This design was run with modified .lib files in place of the original ASAP7 PDK's. Gate delays, capacitances and power were changed (see the excerpt below), so these are not the results of the original ASAP7. The PDK's .lef, .gds and wire RC files are unchanged.

`config.mk`:
```
export PLATFORM = asap7
export DESIGN_NAME = accumulation_stream_sat
export DESIGN_NICKNAME = d
export VERILOG_FILES = /design/src/rtl/accumulation_pkg.sv /design/src/rtl/accumulation_lane_sum.sv /design/src/rtl/accumulation_stream_sat.sv
export SDC_FILE = /design/constraint.sdc
export NUM_CORES = 1
export LEC_CHECK = 0
export ABC_AREA = 1
export BUFFER_PORTS_ARGS = -buffer_cell BUFx2_ASAP7_75t_R
export CORE_UTILIZATION = 60
export CORNER = TC
export CTS_BUF_LIST = BUFx16f_ASAP7_75t_R
export CTS_CLUSTER_SIZE = 30
export DETAILED_ROUTE_END_ITERATION = 10
export MAX_ROUTING_LAYER = M5
export PLACE_DENSITY = 0.94
export SLEW_MARGIN = 20
export SYNTH_ARGS = -nofsm -noshare
export SYNTH_HDL_FRONTEND = slang
export SYNTH_HIERARCHICAL = 1
export SYNTH_MINIMUM_KEEP_SIZE = 0
export SYNTH_SLANG_ARGS = --single-unit
export TC_NLDM_LIB_FILES = /design/modified/asap7sc7p5t_AO_RVT_TT_nldm_211120.lib /design/modified/asap7sc7p5t_INVBUF_RVT_TT_nldm_220122.lib /design/modified/asap7sc7p5t_OA_RVT_TT_nldm_211120.lib /design/modified/asap7sc7p5t_SIMPLE_RVT_TT_nldm_211120.lib /design/modified/asap7sc7p5t_SEQ_RVT_TT_nldm_220123.lib
```
`constraint.sdc`:
```
# times in ps, capacitances in fF
create_clock -name clk_i -period 1680 [get_ports clk_i]
set_clock_uncertainty 20 [all_clocks]
set_input_delay 168 -clock clk_i [delete_from_list [all_inputs] [get_ports clk_i]]
set_output_delay 168 -clock clk_i [all_outputs]
set_load 5 [all_outputs]
```
`src/rtl/accumulation_pkg.sv`:
```
// Shared types and helpers for the streaming accumulator: state encoding,
// accumulator sizing and the saturating narrowing used on the final sum.
package accumulation_pkg;

  typedef enum logic [0:0] {
    ACC  = 1'b0,
    HOLD = 1'b1
  } state_t;

  typedef struct packed {
    logic signed [31:0] value;
    logic               overflow;
  } sat_t;

  localparam int ENC_POS_ONE = 1;
  localparam int ENC_NEG_ONE = -1;

  // Wide enough for +/- in_cnt * 2^in_bit, the worst-case vector sum.
  function automatic int acc_width(input int in_cnt, input int in_bit);
    return $clog2(in_cnt * (2 ** in_bit)) + 1;
  endfunction

  function automatic sat_t sat_to(input int out_bit, input int value);
    sat_t r;
    int   hi;
    int   lo;
    hi = (2 ** (out_bit - 1)) - 1;
    lo = -(2 ** (out_bit - 1));
    r.overflow = 1'b0;
    r.value    = value;
    if (value > hi) begin
      r.value    = hi;
      r.overflow = 1'b1;
    end else if (value < lo) begin
      r.value    = lo;
      r.overflow = 1'b1;
    end
    return r;
  endfunction

endpackage

```
`src/rtl/accumulation_lane_sum.sv`:
```
// Combinational masked adder tree: sums the first valid_cnt lanes of one beat,
// each sign-extended to the accumulator width; lanes beyond valid_cnt add zero.
module accumulation_lane_sum #(
  parameter int PARAM_LANE_CNT = 16,
  parameter int PARAM_IN_BIT   = 2,
  parameter int PARAM_ACC_W    = 13
) (
  input  logic [PARAM_LANE_CNT-1:0][PARAM_IN_BIT:0]  value,
  input  logic [$clog2(PARAM_LANE_CNT+1)-1:0]        valid_cnt,
  output logic signed [PARAM_ACC_W-1:0]              sum
);

  localparam int LEAVES = 1 << $clog2(PARAM_LANE_CNT);

  logic signed [PARAM_ACC_W-1:0] node [1:2*LEAVES-1];

  // Leaves sit at LEAVES..2*LEAVES-1, padded to a power of two; node k sums 2k and 2k+1.
  always_comb begin
    node = '{default: '0};
    for (int i = 0; i < PARAM_LANE_CNT; i++) begin
      if (i < int'(valid_cnt)) begin
        node[LEAVES+i] = PARAM_ACC_W'(signed'(value[i]));
      end
    end
    for (int k = LEAVES - 1; k >= 1; k--) begin
      node[k] = node[2*k] + node[2*k+1];
    end
  end

  assign sum = node[1];

endmodule

```
`src/rtl/accumulation_stream_sat.sv`:
```
// Streaming vector accumulator: sums a multi-beat vector of signed partial
// products and emits one saturated or sign-binarised result per vector.
module accumulation_stream_sat
  import accumulation_pkg::*;
#(
  parameter int PARAM_IN_CNT   = 784,
  parameter int PARAM_IN_BIT   = 2,
  parameter int PARAM_LANE_CNT = 16,
  parameter int PARAM_OUT_BIT  = 2
) (
  input  logic                                       clk_i,
  input  logic                                       rst_i,
  input  logic                                       in_valid_i,
  output logic                                       in_ready_o,
  input  logic [PARAM_LANE_CNT-1:0][PARAM_IN_BIT:0]  value_i,
  input  logic                                       mode_i,
  output logic                                       out_valid_o,
  input  logic                                       out_ready_i,
  output logic [PARAM_OUT_BIT-1:0]                   result_o,
  output logic                                       overflow_o,
  output logic                                       busy_o
);

  localparam int PARAM_BEAT_CNT = (PARAM_IN_CNT + PARAM_LANE_CNT - 1) / PARAM_LANE_CNT;
  localparam int PARAM_ACC_W    = acc_width(PARAM_IN_CNT, PARAM_IN_BIT);
  localparam int LAST_LANES     = PARAM_IN_CNT - (PARAM_BEAT_CNT - 1) * PARAM_LANE_CNT;
  localparam int BEAT_W         = (PARAM_BEAT_CNT > 1) ? $clog2(PARAM_BEAT_CNT) : 1;
  localparam int CNT_W          = $clog2(PARAM_LANE_CNT + 1);

  state_t                        state;
  logic signed [PARAM_ACC_W-1:0] acc;
  logic signed [PARAM_ACC_W-1:0] lane_sum;
  logic signed [PARAM_ACC_W-1:0] final_sum;
  logic [BEAT_W-1:0]             beat_cnt;
  logic                          mode_q;
  logic                          first_beat;
  logic                          last_beat;
  logic                          eff_mode;
  logic                          accept;
  logic [CNT_W-1:0]              valid_lanes;
  sat_t                          sat_res;
  logic [PARAM_OUT_BIT-1:0]      result_next;
  logic                          overflow_next;

  assign in_ready_o  = (state == ACC) && !rst_i;
  assign out_valid_o = (state == HOLD);
  assign busy_o      = (beat_cnt != '0) || (state == HOLD);
  assign accept      = in_valid_i && in_ready_o;
  assign first_beat  = (beat_cnt == '0);
  assign last_beat   = (beat_cnt == BEAT_W'(PARAM_BEAT_CNT - 1));
  assign valid_lanes = last_beat ? CNT_W'(LAST_LANES) : CNT_W'(PARAM_LANE_CNT);
  // The first beat's mode takes effect immediately, before it is latched.
  assign eff_mode    = first_beat ? mode_i : mode_q;
  assign final_sum   = acc + lane_sum;
  assign sat_res     = sat_to(PARAM_OUT_BIT, int'(final_sum));

  accumulation_lane_sum #(
    .PARAM_LANE_CNT (PARAM_LANE_CNT),
    .PARAM_IN_BIT   (PARAM_IN_BIT),
    .PARAM_ACC_W    (PARAM_ACC_W)
  ) u_lane_sum (
    .value     (value_i),
    .valid_cnt (valid_lanes),
    .sum       (lane_sum)
  );

  always_comb begin
    result_next   = PARAM_OUT_BIT'(sat_res.value);
    overflow_next = sat_res.overflow;
    if (eff_mode) begin
      result_next   = final_sum[PARAM_ACC_W-1] ? PARAM_OUT_BIT'(ENC_NEG_ONE)
                                               : PARAM_OUT_BIT'(ENC_POS_ONE);
      overflow_next = 1'b0;
    end
  end

  always_ff @(posedge clk_i) begin
    if (rst_i) begin
      state      <= ACC;
      acc        <= '0;
      beat_cnt   <= '0;
      mode_q     <= 1'b0;
      result_o   <= '0;
      overflow_o <= 1'b0;
    end else begin
      case (state)
        ACC: begin
          if (accept) begin
            if (first_beat) begin
              mode_q <= mode_i;
            end
            if (last_beat) begin
              acc        <= '0;
              beat_cnt   <= '0;
              result_o   <= result_next;
              overflow_o <= overflow_next;
              state      <= HOLD;
            end else begin
              acc      <= final_sum;
              beat_cnt <= beat_cnt + BEAT_W'(1);
            end
          end
        end
        HOLD: begin
          if (out_ready_i) begin
            state <= ACC;
          end
        end
        default: state <= ACC;
      endcase
    end
  end

endmodule

```
`asap7_excerpts/config.mk`:
```
# From asap7/config.mk (excerpt)
# A value set with ?= is a default, which the design's own settings replace.
export DONT_USE_CELLS          = *x1p*_ASAP7* *xp*_ASAP7*
export DONT_USE_CELLS          += SDF* ICG*
export IO_PLACER_H             ?= M4
export IO_PLACER_V             ?= M5
export MIN_ROUTING_LAYER       ?= M2
export MIN_CLK_ROUTING_LAYER   ?= M4
export MAX_ROUTING_LAYER       ?= M7
```
`asap7_excerpts/tech.lef`:
```
# From asap7/lef/asap7_tech_1x_201209.lef (excerpt)
LAYER M1
  TYPE ROUTING ;
  DIRECTION VERTICAL ;
  PITCH 0.036 ;
  WIDTH 0.018 ;
END M1
LAYER M2
  TYPE ROUTING ;
  DIRECTION HORIZONTAL ;
  WIDTH 0.018 ;
  PITCH 0.045 0.036 ;
END M2
LAYER M3
  TYPE ROUTING ;
  DIRECTION VERTICAL ;
  PITCH 0.036 ;
  WIDTH 0.018 ;
END M3
LAYER M4
  TYPE ROUTING ;
  DIRECTION HORIZONTAL ;
  PITCH 0.048 ;
  WIDTH 0.024 ;
END M4
LAYER M5
  TYPE ROUTING ;
  DIRECTION VERTICAL ;
  PITCH 0.048 ;
  WIDTH 0.024 ;
END M5
LAYER M6
  TYPE ROUTING ;
  DIRECTION HORIZONTAL ;
  PITCH 0.064 ;
  WIDTH 0.032 ;
END M6
LAYER M7
  TYPE ROUTING ;
  DIRECTION VERTICAL ;
  PITCH 0.064 ;
  WIDTH 0.032 ;
  TYPE ROUTING ;
  DIRECTION VERTICAL ;
END M7
# From asap7/lef/asap7sc7p5t_28_R_1x_220121a.lef (excerpt)
SITE asap7sc7p5t
  CLASS CORE ;
  SIZE 0.054 BY 0.270 ;
END asap7sc7p5t
```
`asap7_excerpts/setRC.tcl`:
```
# From asap7/setRC.tcl (excerpt)
# kohm/um and fF/um, for estimates until the routed wires are extracted.
set_layer_rc -layer M2 -resistance 4.62311E-02 -capacitance 1.84542E-01
set_layer_rc -layer M3 -resistance 3.63251E-02 -capacitance 1.53955E-01
set_layer_rc -layer M4 -resistance 2.03083E-02 -capacitance 1.89434E-01
set_layer_rc -layer M5 -resistance 1.93005E-02 -capacitance 1.71593E-01
set_layer_rc -layer M6 -resistance 1.18619E-02 -capacitance 1.76146E-01
set_layer_rc -layer M7 -resistance 1.25311E-02 -capacitance 1.47030E-01
set_wire_rc -signal -resistance 3.23151E-02 -capacitance 1.73323E-01
set_wire_rc -clock -resistance 5.13971E-02 -capacitance 1.44549E-01
```
`asap7_excerpts/modified/cells.lib`:
```
/* modified .lib: these are not the original PDK's values */
/* Excerpt of the modified library that the flow read. Cells: for some kinds of gate, the type with
   the most total area after synthesis of the first run. Some cells of the worst setup path after
   layout of the first run are included. Delay tables are given for some arcs of that path, cut to
   the rows and columns near its slews and loads. Where several tables fit an arc's edges, the
   slowest sets its delay; tables that set no delay on this path are left out. Further tables are
   examples, with their first few index points only. All files have the units and conditions of the
   first. Other cells, attributes and tables are omitted. */
/* /design/modified/asap7sc7p5t_AO_RVT_TT_nldm_211120.lib (modified) */
library (asap7sc7p5t_AO_RVT_TT_nldm_211120) {
  delay_model : table_lookup;
  capacitive_load_unit (1,ff);
  leakage_power_unit : "1pW";
  time_unit : "1ps";
  voltage_unit : "1V";
  input_threshold_pct_fall : 50;
  input_threshold_pct_rise : 50;
  nom_voltage : 0.7;
  output_threshold_pct_fall : 50;
  output_threshold_pct_rise : 50;
  slew_lower_threshold_pct_fall : 10;
  slew_lower_threshold_pct_rise : 10;
  slew_upper_threshold_pct_fall : 90;
  slew_upper_threshold_pct_rise : 90;
  lu_table_template (delay_template_7x7_x1) {
    variable_1 : input_net_transition;
    variable_2 : total_output_net_capacitance;
  }
  cell (AOI21x1_ASAP7_75t_R) {
    area : 0.11664;
    leakage_power () {
      value : 238.683;
    }
    pin (Y) {
      direction : output;
      function : "(!A1 * !B) + (!A2 * !B)";
      timing () {
        related_pin : "A1";
        timing_sense : negative_unate;
        timing_type : combinational;
        cell_rise (delay_template_7x7_x1) {
          index_1 ("5, 10, 20");
          index_2 ("0.72, 1.44, 2.88");
          values ( \
            "10.8358, 14.1161, 20.4425", \
            "12.213, 15.5129, 21.903", \
            "14.6367, 18.3038, 24.7057" \
          );
        }
      }
    }
    pin (A1) {
      direction : input;
      capacitance : 1.01239;
    }
    pin (A2) {
      direction : input;
      capacitance : 0.876593;
    }
    pin (B) {
      direction : input;
      capacitance : 1.03228;
    }
  }
}
/* /design/modified/asap7sc7p5t_INVBUF_RVT_TT_nldm_220122.lib (modified) */
library (asap7sc7p5t_INVBUF_RVT_TT_nldm_211120) {
  lu_table_template (delay_template_7x7_x1) {
    variable_1 : input_net_transition;
    variable_2 : total_output_net_capacitance;
  }
  cell (BUFx2_ASAP7_75t_R) {
    area : 0.0729;
    leakage_power () {
      value : 275.581;
    }
    pin (Y) {
      direction : output;
      function : "A";
      timing () {
        related_pin : "A";
        timing_sense : positive_unate;
        timing_type : combinational;
        cell_fall (delay_template_7x7_x1) {
          index_1 ("5, 10");
          index_2 ("1.44, 2.88, 5.76");
          values ( \
            "19.3925, 22.5936, 28.1195", \
            "21.162, 24.3859, 29.9125" \
          );
        }
      }
    }
    pin (A) {
      direction : input;
      capacitance : 0.528936;
    }
  }
  cell (INVx1_ASAP7_75t_R) {
    area : 0.04374;
    leakage_power () {
      value : 149.384;
    }
    pin (Y) {
      direction : output;
      function : "!A";
    }
    pin (A) {
      direction : input;
      capacitance : 0.824504;
    }
  }
  cell (INVx2_ASAP7_75t_R) {
    area : 0.05832;
    pin (Y) {
      direction : output;
      function : "!A";
      timing () {
        related_pin : "A";
        timing_sense : negative_unate;
        timing_type : combinational;
        cell_fall (delay_template_7x7_x1) {
          index_1 ("10, 20, 40, 80");
          index_2 ("1.44, 2.88, 5.76");
          values ( \
            "8.62548, 11.6105, 17.1209", \
            "11.3222, 15.3133, 21.3659", \
            "14.8678, 20.3841, 28.5932", \
            "19.3985, 27.0292, 38.5158" \
          );
        }
      }
    }
    pin (A) {
      direction : input;
      capacitance : 1.58644;
    }
  }
}
/* /design/modified/asap7sc7p5t_OA_RVT_TT_nldm_211120.lib (modified) */
library (asap7sc7p5t_OA_RVT_TT_nldm_211120) {
  lu_table_template (delay_template_7x7_x1) {
    variable_1 : input_net_transition;
    variable_2 : total_output_net_capacitance;
  }
  cell (OAI21x1_ASAP7_75t_R) {
    area : 0.11664;
    leakage_power () {
      value : 309.588;
    }
    pin (Y) {
      direction : output;
      function : "(!A1 * !A2) + (!B)";
      timing () {
        related_pin : "A2";
        timing_sense : negative_unate;
        timing_type : combinational;
        cell_rise (delay_template_7x7_x1) {
          index_1 ("10, 20, 40, 80");
          index_2 ("0.72, 1.44, 2.88, 5.76");
          values ( \
            "11.8078, 14.6802, 20.385, 31.6812", \
            "14.2999, 17.3808, 23.0847, 34.3907", \
            "17.9486, 21.626, 28.1874, 39.7887", \
            "23.1345, 27.6238, 35.8784, 49.5955" \
          );
        }
      }
    }
    pin (A1) {
      direction : input;
      capacitance : 1.26814;
    }
    pin (A2) {
      direction : input;
      capacitance : 1.08585;
    }
    pin (B) {
      direction : input;
      capacitance : 1.42579;
    }
  }
}
/* /design/modified/asap7sc7p5t_SIMPLE_RVT_TT_nldm_211120.lib (modified) */
library (asap7sc7p5t_SIMPLE_RVT_TT_nldm_211120) {
  lu_table_template (delay_template_7x7_x1) {
    variable_1 : input_net_transition;
    variable_2 : total_output_net_capacitance;
  }
  power_lut_template (power_template_7x7_x1) {
    variable_1 : input_transition_time;
    variable_2 : total_output_net_capacitance;
  }
  cell (AND2x2_ASAP7_75t_R) {
    area : 0.08748;
    leakage_power () {
      value : 230.67;
    }
    pin (Y) {
      direction : output;
      function : "(A * B)";
      timing () {
        related_pin : "A";
        timing_sense : positive_unate;
        timing_type : combinational;
        cell_rise (delay_template_7x7_x1) {
          index_1 ("5, 10");
          index_2 ("1.44, 2.88, 5.76");
          values ( \
            "22.9573, 27.1906, 34.5455", \
            "24.3883, 28.6088, 35.9921" \
          );
        }
      }
    }
    pin (A) {
      direction : input;
      capacitance : 0.608991;
    }
    pin (B) {
      direction : input;
      capacitance : 0.663166;
    }
  }
  cell (FAx1_ASAP7_75t_R) {
    area : 0.20412;
    leakage_power () {
      value : 360.721;
    }
    pin (CON) {
      direction : output;
      function : "(!A * !B) + (!A * !CI) + (!B * !CI)";
      internal_power () {
        related_pin : "CI";
        when : "(!A * B)";
        rise_power (power_template_7x7_x1) {
          index_1 ("5, 10");
          index_2 ("0.72, 1.44");
          values ( \
            "0.414998, 0.41661", \
            "0.412063, 0.413481" \
          );
        }
      }
    }
    pin (SN) {
      direction : output;
      function : "(A * B * !CI) + (A * !B * CI) + (!A * B * CI) + (!A * !B * !CI)";
      timing () {
        related_pin : "CON";
        timing_sense : negative_unate;
        timing_type : combinational_rise;
        when : "(!A * !B * CI)";
        cell_rise (delay_template_7x7_x1) {
          index_1 ("20, 40, 80");
          index_2 ("0.72, 1.44, 2.88");
          values ( \
            "21.6094, 27.359, 38.5304", \
            "28.4525, 35.7648, 47.782", \
            "37.5644, 47.8239, 63.8803" \
          );
        }
      }
    }
    pin (A) {
      direction : input;
      capacitance : 2.26543;
    }
    pin (B) {
      direction : input;
      capacitance : 2.47592;
    }
    pin (CI) {
      direction : input;
      capacitance : 1.85313;
    }
  }
  cell (NAND2x1_ASAP7_75t_R) {
    area : 0.08748;
    leakage_power () {
      value : 140.503;
    }
    pin (Y) {
      direction : output;
      function : "(!A) + (!B)";
    }
    pin (A) {
      direction : input;
      capacitance : 0.960478;
    }
    pin (B) {
      direction : input;
      capacitance : 0.960621;
    }
  }
  cell (NAND2x2_ASAP7_75t_R) {
    area : 0.1458;
    pin (Y) {
      direction : output;
      function : "(!A) + (!B)";
      timing () {
        related_pin : "B";
        timing_sense : negative_unate;
        timing_type : combinational;
        cell_rise (delay_template_7x7_x1) {
          index_1 ("20, 40");
          index_2 ("1.44, 2.88, 5.76, 11.52");
          values ( \
            "16.41, 20.6415, 27.8177, 41.9047", \
            "21.9421, 27.6286, 36.7002, 51.2544" \
          );
        }
      }
    }
    pin (A) {
      direction : input;
      capacitance : 1.86439;
    }
    pin (B) {
      direction : input;
      capacitance : 1.97833;
    }
  }
  cell (NOR2x1_ASAP7_75t_R) {
    area : 0.08748;
    leakage_power () {
      value : 202.695;
    }
    pin (Y) {
      direction : output;
      function : "(!A * !B)";
      timing () {
        related_pin : "A";
        timing_sense : negative_unate;
        timing_type : combinational;
        cell_fall (delay_template_7x7_x1) {
          index_1 ("5, 10, 20");
          index_2 ("0.72, 1.44, 2.88");
          values ( \
            "13.3403, 17.0482, 24.2437", \
            "15.8239, 19.5534, 26.7496", \
            "20.6281, 24.8045, 32.1588" \
          );
        }
      }
    }
    pin (A) {
      direction : input;
      capacitance : 1.15156;
    }
    pin (B) {
      direction : input;
      capacitance : 1.16976;
    }
  }
  cell (OR2x2_ASAP7_75t_R) {
    area : 0.08748;
    leakage_power () {
      value : 217.77;
    }
    pin (Y) {
      direction : output;
      function : "(A) + (B)";
      timing () {
        related_pin : "A";
        timing_sense : positive_unate;
        timing_type : combinational;
        cell_rise (delay_template_7x7_x1) {
          index_1 ("5, 10");
          index_2 ("1.44, 2.88");
          values ( \
            "29.1566, 34.473", \
            "31.9366, 37.2782" \
          );
        }
      }
    }
    pin (A) {
      direction : input;
      capacitance : 0.592859;
    }
    pin (B) {
      direction : input;
      capacitance : 0.609294;
    }
  }
  cell (TIEHIx1_ASAP7_75t_R) {
    area : 0.04374;
    leakage_power () {
      value : 2.35868;
    }
    pin (H) {
      direction : output;
      function : "1";
    }
  }
  cell (XOR2x2_ASAP7_75t_R) {
    area : 0.16038;
    leakage_power () {
      value : 433.124;
    }
    pin (Y) {
      direction : output;
      function : "(A * !B) + (!A * B)";
      timing () {
        related_pin : "A";
        timing_sense : negative_unate;
        timing_type : combinational;
        when : "B";
        cell_fall (delay_template_7x7_x1) {
          index_1 ("5, 10, 20");
          index_2 ("2.88, 5.76");
          values ( \
            "25.9462, 30.5419", \
            "27.3485, 31.9289", \
            "29.8059, 34.4022" \
          );
        }
      }
      internal_power () {
        related_pin : "B";
        when : "!A";
        rise_power (power_template_7x7_x1) {
          index_1 ("5, 10");
          index_2 ("1.44, 2.88, 5.76");
          values ( \
            "0.392157, 0.404421, 0.420099", \
            "0.386607, 0.399548, 0.415444" \
          );
        }
      }
    }
    pin (A) {
      direction : input;
      capacitance : 0.911629;
    }
    pin (B) {
      direction : input;
      capacitance : 0.962311;
    }
  }
}
/* /design/modified/asap7sc7p5t_SEQ_RVT_TT_nldm_220123.lib (modified) */
library (asap7sc7p5t_SEQ_RVT_TT_nldm_220123) {
  lu_table_template (delay_template_7x7) {
    variable_1 : input_net_transition;
    variable_2 : total_output_net_capacitance;
  }
  power_lut_template (passive_power_template_7x1) {
    variable_1 : input_transition_time;
  }
  cell (DFFHQNx1_ASAP7_75t_R) {
    area : 0.2916;
    leakage_power () {
      value : 434.203;
    }
    pin (QN) {
      direction : output;
      function : "IQN";
      timing () {
        related_pin : "CLK";
        timing_sense : non_unate;
        timing_type : rising_edge;
        cell_rise (delay_template_7x7) {
          index_1 ("5, 10, 20");
          index_2 ("0.72, 1.44, 2.88");
          values ( \
            "40.3216, 44.5123, 51.3376", \
            "41.8057, 46.0011, 52.8279", \
            "44.6079, 48.8045, 55.6305" \
          );
        }
      }
    }
    pin (CLK) {
      direction : input;
      capacitance : 0.66463;
      internal_power () {
        when : "(!D * !QN)";
        fall_power (passive_power_template_7x1) {
          index_1 ("5, 10");
          values ( \
            "0.602529, 0.598925" \
          );
        }
      }
    }
    pin (D) {
      direction : input;
      capacitance : 0.782351;
    }
    ff (IQN,IQNN) {
      clocked_on : "CLK";
      next_state : "!D";
    }
  }
}
```
(results with the modified .lib)
# Word-level counts from Yosys, hierarchy flattened
# Cells that the tools add are included.
# op_classes
n_eq_ne	1
mux	12
reduce_logical	8
n_bitwise	1
addsub	17
order_cmp	2
# ops
op	count
13-bit adder	8
3-bit by 3-bit adder with 4-bit output	8
13-bit by 2-bit greater-than comparator with 1-bit output, second input constant	1
13-bit by 2-bit less-than comparator with 1-bit output, second input constant	1
13-bit two-way mux	1
6-bit by 1-bit adder with 6-bit output, second input constant	1
6-bit == test, second input constant	1
6-bit zero test	1
3-bit two-way mux	2
6-bit two-way mux	1
6-bit nonzero test	1
1-bit two-way mux	5
2-bit two-way mux	2
3-bit AND reduction	1
1-bit logical AND	2
1-bit case mux with 2 select lines	1
2-bit AND reduction	1
1-bit zero test	1
1-bit logical OR	1
1-bit NOT	1
# word_totals
regBits	24
input_bits	53
word_cells	47

# Logic depth before layout (Yosys ltp)
# Gate-level depths: netlist of the first run.
# logic_depth
ltp_word	9
depth_mapped	38
ltp_nobuf	36

# By module
# The synthesis of the first run kept the hierarchy.
# modules_own_cells
module	area_per_inst_um2	cells_per_inst	n_inst	seq_area_each_um2
accumulation_stream_sat	33.374	286	1	6.998
accumulation_lane_sum	31.085	293	1	0.000

# Worst setup path after synthesis of the first run
# Ideal clock, no wire load.
# synth_path
path_type	in2reg
startpoint	in value_i[29] (netlist bit)
endpoint	reg acc[12]
t_arrival_ps	1441.3
setup_slack_ps	201.3
required_ps	1642.6
path_stages	30
setup_ps	17.4
cell_sequence	INVx1 NOR2x1 FAx1 FAx1 INVx1 FAx1 FAx1 INVx1 FAx1 INVx1 FAx1 FAx1 INVx1 NOR2x1 OAI22x1 XOR2x2 XOR2x2 BUFx2 INVx1 NAND2x1 NAND2x2 INVx1 AND2x2 AOI21x1 OAI21x1 OAI21x1 XNOR2x2 INVx2 AO22x1 AND2x2
# synth_between
elab_chain_cells	6
# synth_rtl
item	line	rtl
start, declared	accumulation_stream_sat.sv:15	input logic [PARAM_LANE_CNT-1:0][PARAM_IN_BIT:0] value_i,
3-bit by 3-bit adder with 4-bit output	accumulation_lane_sum.sv:26	node[k] = node[2*k] + node[2*k+1];
13-bit adder (3 in a row)	accumulation_lane_sum.sv:26	
via lane_sum[6]	accumulation_stream_sat.sv:32	logic signed [PARAM_ACC_W-1:0] lane_sum;
13-bit adder	accumulation_stream_sat.sv:54	assign final_sum = acc + lane_sum;
13-bit two-way mux	accumulation_stream_sat.sv:92	if (last_beat) begin
end signal, assigned	accumulation_stream_sat.sv:99	acc <= final_sum;
end, declared	accumulation_stream_sat.sv:31	logic signed [PARAM_ACC_W-1:0] acc;
# The timed path passes the listed nets, and every way through them passes these cells.
# A chain may end at the register's enable or synchronous reset.

# Worst setup path in the final report of the first run
# layout_path
startpoint	in value_i[29] (netlist bit)
endpoint	reg overflow_o
# layout_between
elab_chain_cells	9
elab_cells_between_ends	10
classes_between	add/sub: 5; order compare: 2; mux: 3
# layout_rtl
item	line	rtl
3-bit by 3-bit adder with 4-bit output (*)	accumulation_lane_sum.sv:26	
13-bit adder (*) (3 in a row)	accumulation_lane_sum.sv:26	
via lane_sum[6]	accumulation_stream_sat.sv:32	
13-bit adder (*)	accumulation_stream_sat.sv:54	
13-bit by 2-bit less-than comparator with 1-bit output	accumulation_pkg.sv:34	end else if (value < lo) begin
3-bit two-way mux	accumulation_pkg.sv:34	
3-bit two-way mux (*)	accumulation_pkg.sv:31	if (value > hi) begin
1-bit two-way mux (*)	accumulation_stream_sat.sv:70	if (eff_mode) begin
end signal, assigned	accumulation_stream_sat.sv:96	overflow_o <= overflow_next;
end, declared	accumulation_stream_sat.sv:20	output logic overflow_o,
# The timed path passes the listed nets; every way through them passes the cells marked *.

# Use of the excerpt's cells after synthesis of the first run
# synth_cells_by_type
lib_cell	count	area_um2
FAx1	36	7.348
DFFHQNx1	24	6.998
XOR2x2	43	6.896
INVx1	113	4.943
AOI21x1	41	4.782
AND2x2	54	4.724
OAI21x1	35	4.082
NAND2x1	46	4.024
NAND2x2	12	1.750
NOR2x1	16	1.400
BUFx2	15	1.094
INVx2	17	0.991
OR2x2	5	0.437
TIEHIx1	1	0.044
types not in the excerpt (26)	121	14.944
total	579	64.458

# Cell delays on the worst setup path of the routed design of the first run
# Extracted parasitics: loads include the wires, and delays are computed at the effective capacitance, not at the whole load.
# layout_path_start
path_type	in2reg
input_arrival_ps	168.0
# layout_path_arcs
lib_cell	pins	edge_in_out	wire_delay_in_ps	in_slew_ps	fanout	output_load_fF	arc_delay_ps
BUFx2	A to Y	fall to fall	0.0	0.1	1	0.92	16.5
INVx1	A to Y	fall to rise	0.1	8.2	1	1.24	11.9
NOR2x1	A to Y	rise to fall	0.1	16.3	1	2.61	28.6
FAx1	B to SN	fall to fall	0.3	36.5	2	3.30	123.6
FAx1	A to SN	fall to fall	0.2	130.2	4	3.24	151.4
INVx1	A to Y	fall to rise	0.2	132.5	2	3.09	58.4
FAx1	A to SN	rise to fall	0.2	69.2	1	1.94	101.4
FAx1	CI to CON	fall to rise	0.1	81.7	1	0.94	54.0
FAx1	CON to SN	rise to fall	0.0	70.9	1	0.96	32.3
INVx1	A to Y	fall to rise	0.1	57.2	1	2.84	38.2
FAx1	B to CON	rise to fall	0.4	45.6	1	2.31	49.5
FAx1	CON to SN	fall to rise	0.0	60.0	1	1.02	36.7
[10 not listed]	-	-	-	-	-	-	-
INVx2	A to Y	rise to fall	0.5	57.5	1	1.40	16.6
OAI21x1	A2 to Y	fall to rise	0.2	19.0	3	4.25	28.0
INVx2	A to Y	rise to fall	0.5	46.3	1	2.38	19.2
NAND2x2	B to Y	fall to rise	0.4	22.4	2	3.03	21.7
OAI21x1	B to Y	rise to fall	0.4	33.0	4	4.07	26.9
OAI21x1	A2 to Y	fall to rise	0.4	35.1	1	0.91	18.0
XOR2x2	A to Y	rise to fall	0.1	20.0	3	4.99	32.9
NAND2x2	B to Y	fall to rise	0.5	22.3	2	3.17	22.1
INVx2	A to Y	rise to fall	0.3	27.5	1	1.13	11.6
AOI21x1	A1 to Y	fall to rise	0.1	12.0	1	1.43	16.0
OAI21x1	A1 to Y	rise to fall	0.1	25.0	1	2.02	15.8
NAND2x2	B to Y	fall to rise	0.1	20.3	1	0.91	14.9
# layout_capture
t_arrival_ps	1572.1
required_ps	1687.7
setup_slack_ps	115.6

(results with the modified .lib)
==> flow_summary.json, run 1 <==
{
  "grt_pass1_wl_um": 1990,
  "fin_area_um2": 70.4,
  "max_freq_ghz": 0.639,
  "dieArea_um2": 153,
  "wl_per_cell_um": 1.59,
  "path_clk_slew_ps": 14,
  "dp.cells": 702,
  "slew_violations": 0,
  "ctsResizeCount": 0,
  "hold_class": "register to register",
  "hold_buffers": 0,
  "seq_area_frac_synth": 0.109,
  "path_common_cell": "FAx1",
  "gp_congestion": 0.616,
  "synth_cell_type_count": 40,
  "startpoint": "value_i[29]",
  "num_antenna_cells": 0,
  "synthArstFlopShare": 0,
  "vias": 4561,
  "numCtsBuffers": 3,
  "cts_buffer_depth": 2,
  "setup.worst_path.class": "primary input to register",
  "setup_viol": 0,
  "die_y_um": 12.4,
  "fin_crit_sh": 0.931,
  "r2r_start": "acc[0]$_SDFFE_PP0P_",
  "drtIter0Drc": 84,
  "yosys-top-cells-area": "FAx1 (11%), DFFHQNx1 (11%), XOR2x2 (11%)",
  "io_pins": 59,
  "ant_nets": 0,
  "path_buf_inv": 9,
  "startpoint_type": "primary input",
  "cp_slowest_stage_delay_ps": 151,
  "place_hpwl_um": 992,
  "cpLargestDelayFamily": "adder cells",
  "nets": 720,
  "finalHoldViolCount": 0,
  "worstPathArrival_ps": 1572,
  "via_per_inst": 6.47,
  "yosysWarnings": 33,
  "cts_tree": "built",
  "worstMarginPinSlew_ps": 205,
  "finalCriticalPeriod_ps": 1564,
  "coreArea_um2": 106,
  "ys_ff_latch": 24,
  "routed_wl_um": 1120,
  "postCtsSetupRepairBufs": 0,
  "drive_gt1_frac": 0.362,
  "postSynthAreaPerCell_um2": 0.111,
  "gr-total-overflow": 0,
  "rows": 38,
  "die_w_um": 12.4,
  "synth_top_area_cell": "FAx1",
  "crit_fanout": 15,
  "setup_ws_ps": 116,
  "track_usage": 0.125,
  "route.detailed.drc": 0,
  "worstHoldStart": "beat_cnt[1]$_SDFFE_PP0P_",
  "endpoint_kind": "register",
  "syn_to_final_growth_pct": 9.27,
  "critPathSlowestCell": "FAx1",
  "io_buffer_count": 58,
  "mostFrequentLayoutCells": "INVx1 (113), BUFx2 (58), AND2x2 (54)",
  "dr.pass1.iters": 4,
  "max_slew_margin": 0.360,
  "clock_latency_ps": 40,
  "syn_area_um2": 64.5,
  "cp.required_ps": 1688,
  "cap_violations": 0,
  "finalSetupTns_ps": 0,
  "htreeDepth": 1,
  "rsz0062_at_grt": "no",
  "dp_slack_ps": 73.1,
  "final_cells": 705,
  "grt_max_degree": 21,
  "cts_root_buf": "BUFx16f",
  "synth_ff_type": "DFFHQNx1",
  "final_common_cell": "INVx1",
  "clock-sinks": 24,
  "postSynthCellCount": 579,
  "grt_pass1_vias": 4630,
  "status": "finished clean",
  "placed_area_um2": 69.5,
  "yosysTopAreaCellShare": 0.114,
  "start_util": 0.609
}
## worst paths after layout
check	end	slack [ps]	cells past startpoint
worst max-delay path	overflow_o$_SDFFE_PP0P_	116	31
worst min-delay path	beat_cnt[1]$_SDFFE_PP0P_	35	1
worst max register to register	result_o[0]$_SDFFE_PP0P_	1230	11
worst min register to register	beat_cnt[1]$_SDFFE_PP0P_	35	1
## metal layers
layer  routed length [µm]  track usage  up-vias
M7                      0            -        -
M3                    613        0.221      224
M1                      -            -     1811
M4                     90       0.0153       42
M6                      0            -        0
M5                     36       0.0182        0
M2                    381        0.205     2484
## layout make-up
class,count,area (µm²)
Sequential cell,24,7.00
Tie cell,11,0.481
Multi-Input combinational cell,402,49.5
Clock buffer,3,0.962
Tap cell,76,2.22
Inverter,131,6.01
Timing Repair Buffer,58,4.23
Fill cell,469,35.4
## kinds of logic after synthesis
logic type,synth area share
xor+xnor,0.150
buf+inv,0.121
compound gates,0.246
flops,0.109
simple gates,0.253
other cells,0.00136
fa+ha+maj,0.120
## flip-flops by register name (all words and copies together) (netlist names)
register	cells
beat_cnt	6
overflow_o	1
out_valid_o	1
mode_q	1
acc	13
result_o	2
## cells in the mapped netlist (13+ instances only)
cell and n:
AND2x2 54, AND3x1 13, AO21x1 15, AO22x1 13
AOI21x1 41, BUFx2 15, DFFHQNx1 24, FAx1 36
INVx1 113, INVx2 17, NAND2x1 46, NOR2x1 16
OAI21x1 35, XNOR2x2 13, XOR2x2 43
## through the flow
stage	hold slack [ps]	utilization
after floorplan	31.8	-
after global placement	33.6	0.657
after detailed placement	34.8	0.657
after CTS	35.0	0.666
after global routing	36.8	0.666
final	34.9	0.666
Power of run 1 is not shown: default switching activity piles up to over one toggle a cycle in this logic, so the estimate is an artifact.
==> run 2: changes to the inputs <==
Settings changed: CTS_BUF_LIST BUFx16f_ASAP7_75t_R to not set, GPL_TIMING_DRIVEN set to 0.
(results with the modified .lib)
==> run 2 against run 1 <==
  * Fmax increased by 1.5%
  * Routed wire length is 1.7% lower
  * Worst setup slack improved by 22 ps
  * Critical path depth is the same
  * Utilization up 1.2 points
  * Sequential cell count unchanged
  * Critical endpoint is now acc[12]$_SDFFE_PP0P_
  * Largest cell class unchanged
==> flow_summary.json, run 2 (synthesis gave the netlist of run 1 again) <==
{
  "status": "finished clean",
  "dieArea_um2": 153,
  "vias": 4634,
  "multi_input_area_um2": 49.5,
  "cts_buffer_depth": 2,
  "nets": 740,
  "cp_slowest_stage_delay_ps": 157,
  "largest_reg_flops": 13,
  "grt_pass1_vias": 4779,
  "startpoint": "value_i[29]",
  "start_util": 0.609,
  "startpoint_type": "primary input",
  "final_util": 0.678,
  "finalCriticalPeriod_ps": 1542,
  "coreArea_um2": 106,
  "cts_root_buf": "BUFx2",
  "path_buf_inv": 10,
  "grt_pass1_wl_um": 2000,
  "cpLargestDelayFamily": "adder cells",
  "gr-total-overflow": 0,
  "num_antenna_cells": 0,
  "place_hpwl_um": 1000,
  "finalHoldViolCount": 0,
  "slew_violations": 0,
  "setup_viol": 0,
  "rsz0062_at_grt": "no",
  "cp.required_ps": 1709,
  "route.detailed.drc": 0,
  "endpoint_kind": "register",
  "track_usage": 0.125,
  "placed_area_um2": 71.3,
  "ctsResizeCount": 0,
  "htreeDepth": 1,
  "postCtsSetupRepairBufs": 0,
  "hold_buffers": 0,
  "gp_congestion": 0.637,
  "max_freq_ghz": 0.649,
  "crit_fanout": 8,
  "wl_per_cell_um": 1.52,
  "largest_register": "acc",
  "cap_violations": 0,
  "final_common_cell": "INVx1",
  "hold_class": "register to register",
  "drive_gt1_frac": 0.383,
  "die_y_um": 12.4,
  "dr.pass1.iters": 4,
  "worstPathArrival_ps": 1571,
  "cts_tree": "built",
  "clock_latency_ps": 60,
  "io_buffer_count": 58,
  "via_per_inst": 6.38,
  "fillCellCount": 472,
  "fin_crit_sh": 0.918,
  "worstHoldStart": "beat_cnt[1]$_SDFFE_PP0P_",
  "critPathSlowestCell": "FAx1",
  "top_regs": "acc (13), beat_cnt (6), result_o (2)",
  "fin_area_um2": 71.7,
  "finalSetupTns_ps": 0,
  "setup.worst_path.class": "primary input to register",
  "die_w_um": 12.4,
  "ant_nets": 0,
  "r2r_start": "acc[0]$_SDFFE_PP0P_",
  "ff_latch_area_um2": 7.00,
  "clock-sinks": 24,
  "max_slew_margin": 0.405,
  "worstMarginPinSlew_ps": 190,
  "mostFrequentLayoutCells": "INVx1 (113), BUFx2 (76), AND2x2 (54)",
  "drtIter0Drc": 79,
  "path_clk_slew_ps": 58,
  "syn_to_final_growth_pct": 11.3,
  "numCtsBuffers": 3,
  "rows": 38,
  "grt_max_degree": 14,
  "io_pins": 59,
  "routed_wl_um": 1100
}
## run 2: layout make-up
type | instances | area share
multi-input combinational | 402 | 0.691
sequential | 24 | 0.0976
inverter | 131 | 0.0838
timing repair buffer | 58 | 0.0590
tap | 76 | 0.0309
buffer | 20 | 0.0254
tie | 11 | 0.00671
clock buffer | 4 | 0.00590
## run 2: path summary, 6_finish.rpt
path                                                  to  depth (start not counted)  slack [ps]
worst max-delay path                acc[12]$_SDFFE_PP0P_                         31         138
worst min-delay path            beat_cnt[1]$_SDFFE_PP0P_                          1          33
worst max register to register  result_o[0]$_SDFFE_PP0P_                         11        1227
worst min register to register  beat_cnt[1]$_SDFFE_PP0P_                          1          33
## run 2: metrics by stage
| step | hold WS, ps | std cells | setup WS (ps) |
|---|---|---|---|
| floorplan | 31.8 | 588 | 201 |
| global placement | 33.6 | 722 | 79.8 |
| detailed placement | 33.8 | 722 | 62.6 |
| CTS | 33.0 | 726 | 127 |
| global route | 36.7 | 726 | 54.9 |
| finish | 32.9 | 726 | 138 |
## run 2: metal layers
layer	part of all wire	vias up	routed length [µm]	GRT usage
M7	0	-	0	-
M6	0	0	0	-
M5	0.030	0	33	0.0193
M4	0.078	42	86	0.0166
M3	0.56	236	618	0.222
M2	0.33	2507	363	0.201
M1	-	1849	-	-
Power of run 2 is left out for the same reason.
==> run 3: changes to the inputs <==
Settings changed: CELL_PAD_IN_SITES_DETAIL_PLACEMENT set to 1, CELL_PAD_IN_SITES_GLOBAL_PLACEMENT set to 2, CORE_UTILIZATION 60 to 38, PLACE_DENSITY 0.94 to 0.95, SLEW_MARGIN 20 to not set.
(results with the modified .lib)
==> run 3 against run 2 <==
  * Fmax is 1.3% lower
  * Clock-buffer cell count is 1 lower
  * Sequential cell count stayed put
  * Cell area is 0.57% higher
==> flow_summary.json, run 3 (synthesis gave the netlist of run 1 again) <==
{
  "cts_root_buf": "BUFx4",
  "grt_pass1_wl_um": 2160,
  "dieArea_um2": 226,
  "critPathSlowestCell": "FAx1",
  "rsz0062_at_grt": "no",
  "drtIter0Drc": 91,
  "largest_register": "acc",
  "worstMarginPinSlew_ps": 195,
  "cp_slowest_stage_delay_ps": 164,
  "slew_violations": 0,
  "io_pins": 59,
  "ant_nets": 0,
  "fin_crit_sh": 0.930,
  "cts_tree": "built",
  "gp_congestion": 0.600,
  "cts_buffer_depth": 2,
  "vias": 4500,
  "grt_max_degree": 13,
  "setup.worst_path.class": "primary input to register",
  "drt-m2-wl_um": 474,
  "grt_pass1_vias": 4879,
  "dr.pass1.iters": 3,
  "final_common_cell": "INVx1",
  "mostFrequentLayoutCells": "INVx1 (113), BUFx2 (73), AND2x2 (54)",
  "numCtsBuffers": 3,
  "ctsResizeCount": 0,
  "track_usage": 0.0915,
  "die_y_um": 15.0,
  "syn_to_final_growth_pct": 11.9,
  "via_per_inst": 6.06,
  "largest_reg_flops": 13,
  "path_clk_slew_ps": 34,
  "rows": 47,
  "routed_wl_um": 1230,
  "nets": 740,
  "placed_area_um2": 71.8,
  "gr-total-overflow": 0,
  "num_antenna_cells": 0,
  "die_w_um": 15.0,
  "clock-sinks": 24,
  "finalSetupTns_ps": 0,
  "cp.required_ps": 1710,
  "finalHoldViolCount": 0,
  "coreArea_um2": 164,
  "setup_viol": 0,
  "top_regs": "acc (13), beat_cnt (6), result_o (2)",
  "hold_class": "register to register",
  "dp_slack_ps": 41.8,
  "worstPathArrival_ps": 1592,
  "postCtsSetupRepairBufs": 0,
  "max_freq_ghz": 0.640,
  "fin_area_um2": 72.1,
  "max_slew_margin": 0.390,
  "htreeDepth": 1,
  "setup_ws_ps": 118,
  "drive_gt1_frac": 0.382,
  "cap_violations": 0,
  "hold_buffers": 0,
  "route.detailed.drc": 0,
  "start_util": 0.392,
  "m3WireLength_um": 683,
  "status": "finished clean",
  "clock_latency_ps": 60,
  "finalCriticalPeriod_ps": 1562,
  "place_hpwl_um": 1120,
  "io_buffer_count": 58,
  "endpoint_kind": "register",
  "wl_per_cell_um": 1.66,
  "crit_fanout": 8,
  "wl_m4_um": 42,
  "startpoint_type": "primary input"
}
==> run 3: final timing paths <==
kind,start,end,slack [ps],cells past startpoint
min,beat_cnt[1]$_SDFFE_PP0P_,beat_cnt[1]$_SDFFE_PP0P_,34,1
max reg2reg,acc[0]$_SDFFE_PP0P_,acc[12]$_SDFFE_PP0P_,1236,12
min reg2reg,beat_cnt[1]$_SDFFE_PP0P_,beat_cnt[1]$_SDFFE_PP0P_,34,1
max,value_i[29],acc[12]$_SDFFE_PP0P_,118,31
==> run 3: routing by layer <==
metal | share of wire | track usage | vias up
M1 | - | - | 1849
M2 | 0.39 | 0.150 | 2502
M3 | 0.55 | 0.164 | 115
M4 | 0.034 | 0.00905 | 34
M5 | 0.025 | 0.0132 | 0
M6 | 0 | - | 0
M7 | 0 | - | -
==> run 3: through the flow <==
stage          std cells  hold slack [ps]  utilization
4_1_cts              743             34.8        0.439
2_1_floorplan        588             31.8            -
5_1_grt              743             37.1        0.439
3_5_place_dp         740             35.3        0.437
3_3_place_gp         740             33.7        0.437
6_report             743             34.2        0.439
==> run 3: cell type report <==
| cell class | count | area, µm² |
|---|---|---|
| clock buffers | 3 | 0.306 |
| repair buffers | 58 | 4.23 |
| inverters | 131 | 6.01 |
| fillers | 1166 | 92.3 |
| well taps | 94 | 2.74 |
| multi-input cells | 402 | 49.5 |
| plain buffers | 20 | 1.82 |
| tie cells | 11 | 0.481 |
| flip-flops and latches | 24 | 7.00 |
==> run 3: worst max-delay path, delay by kind of cell <==
kind | cells | cell delay (ps)
fa+ha+maj | 7 | 764
buf+inv | 10 | 283
simple gates | 6 | 162
xor+xnor | 3 | 109
compound gates | 5 | 99
Power of run 3 is left out for the same reason.
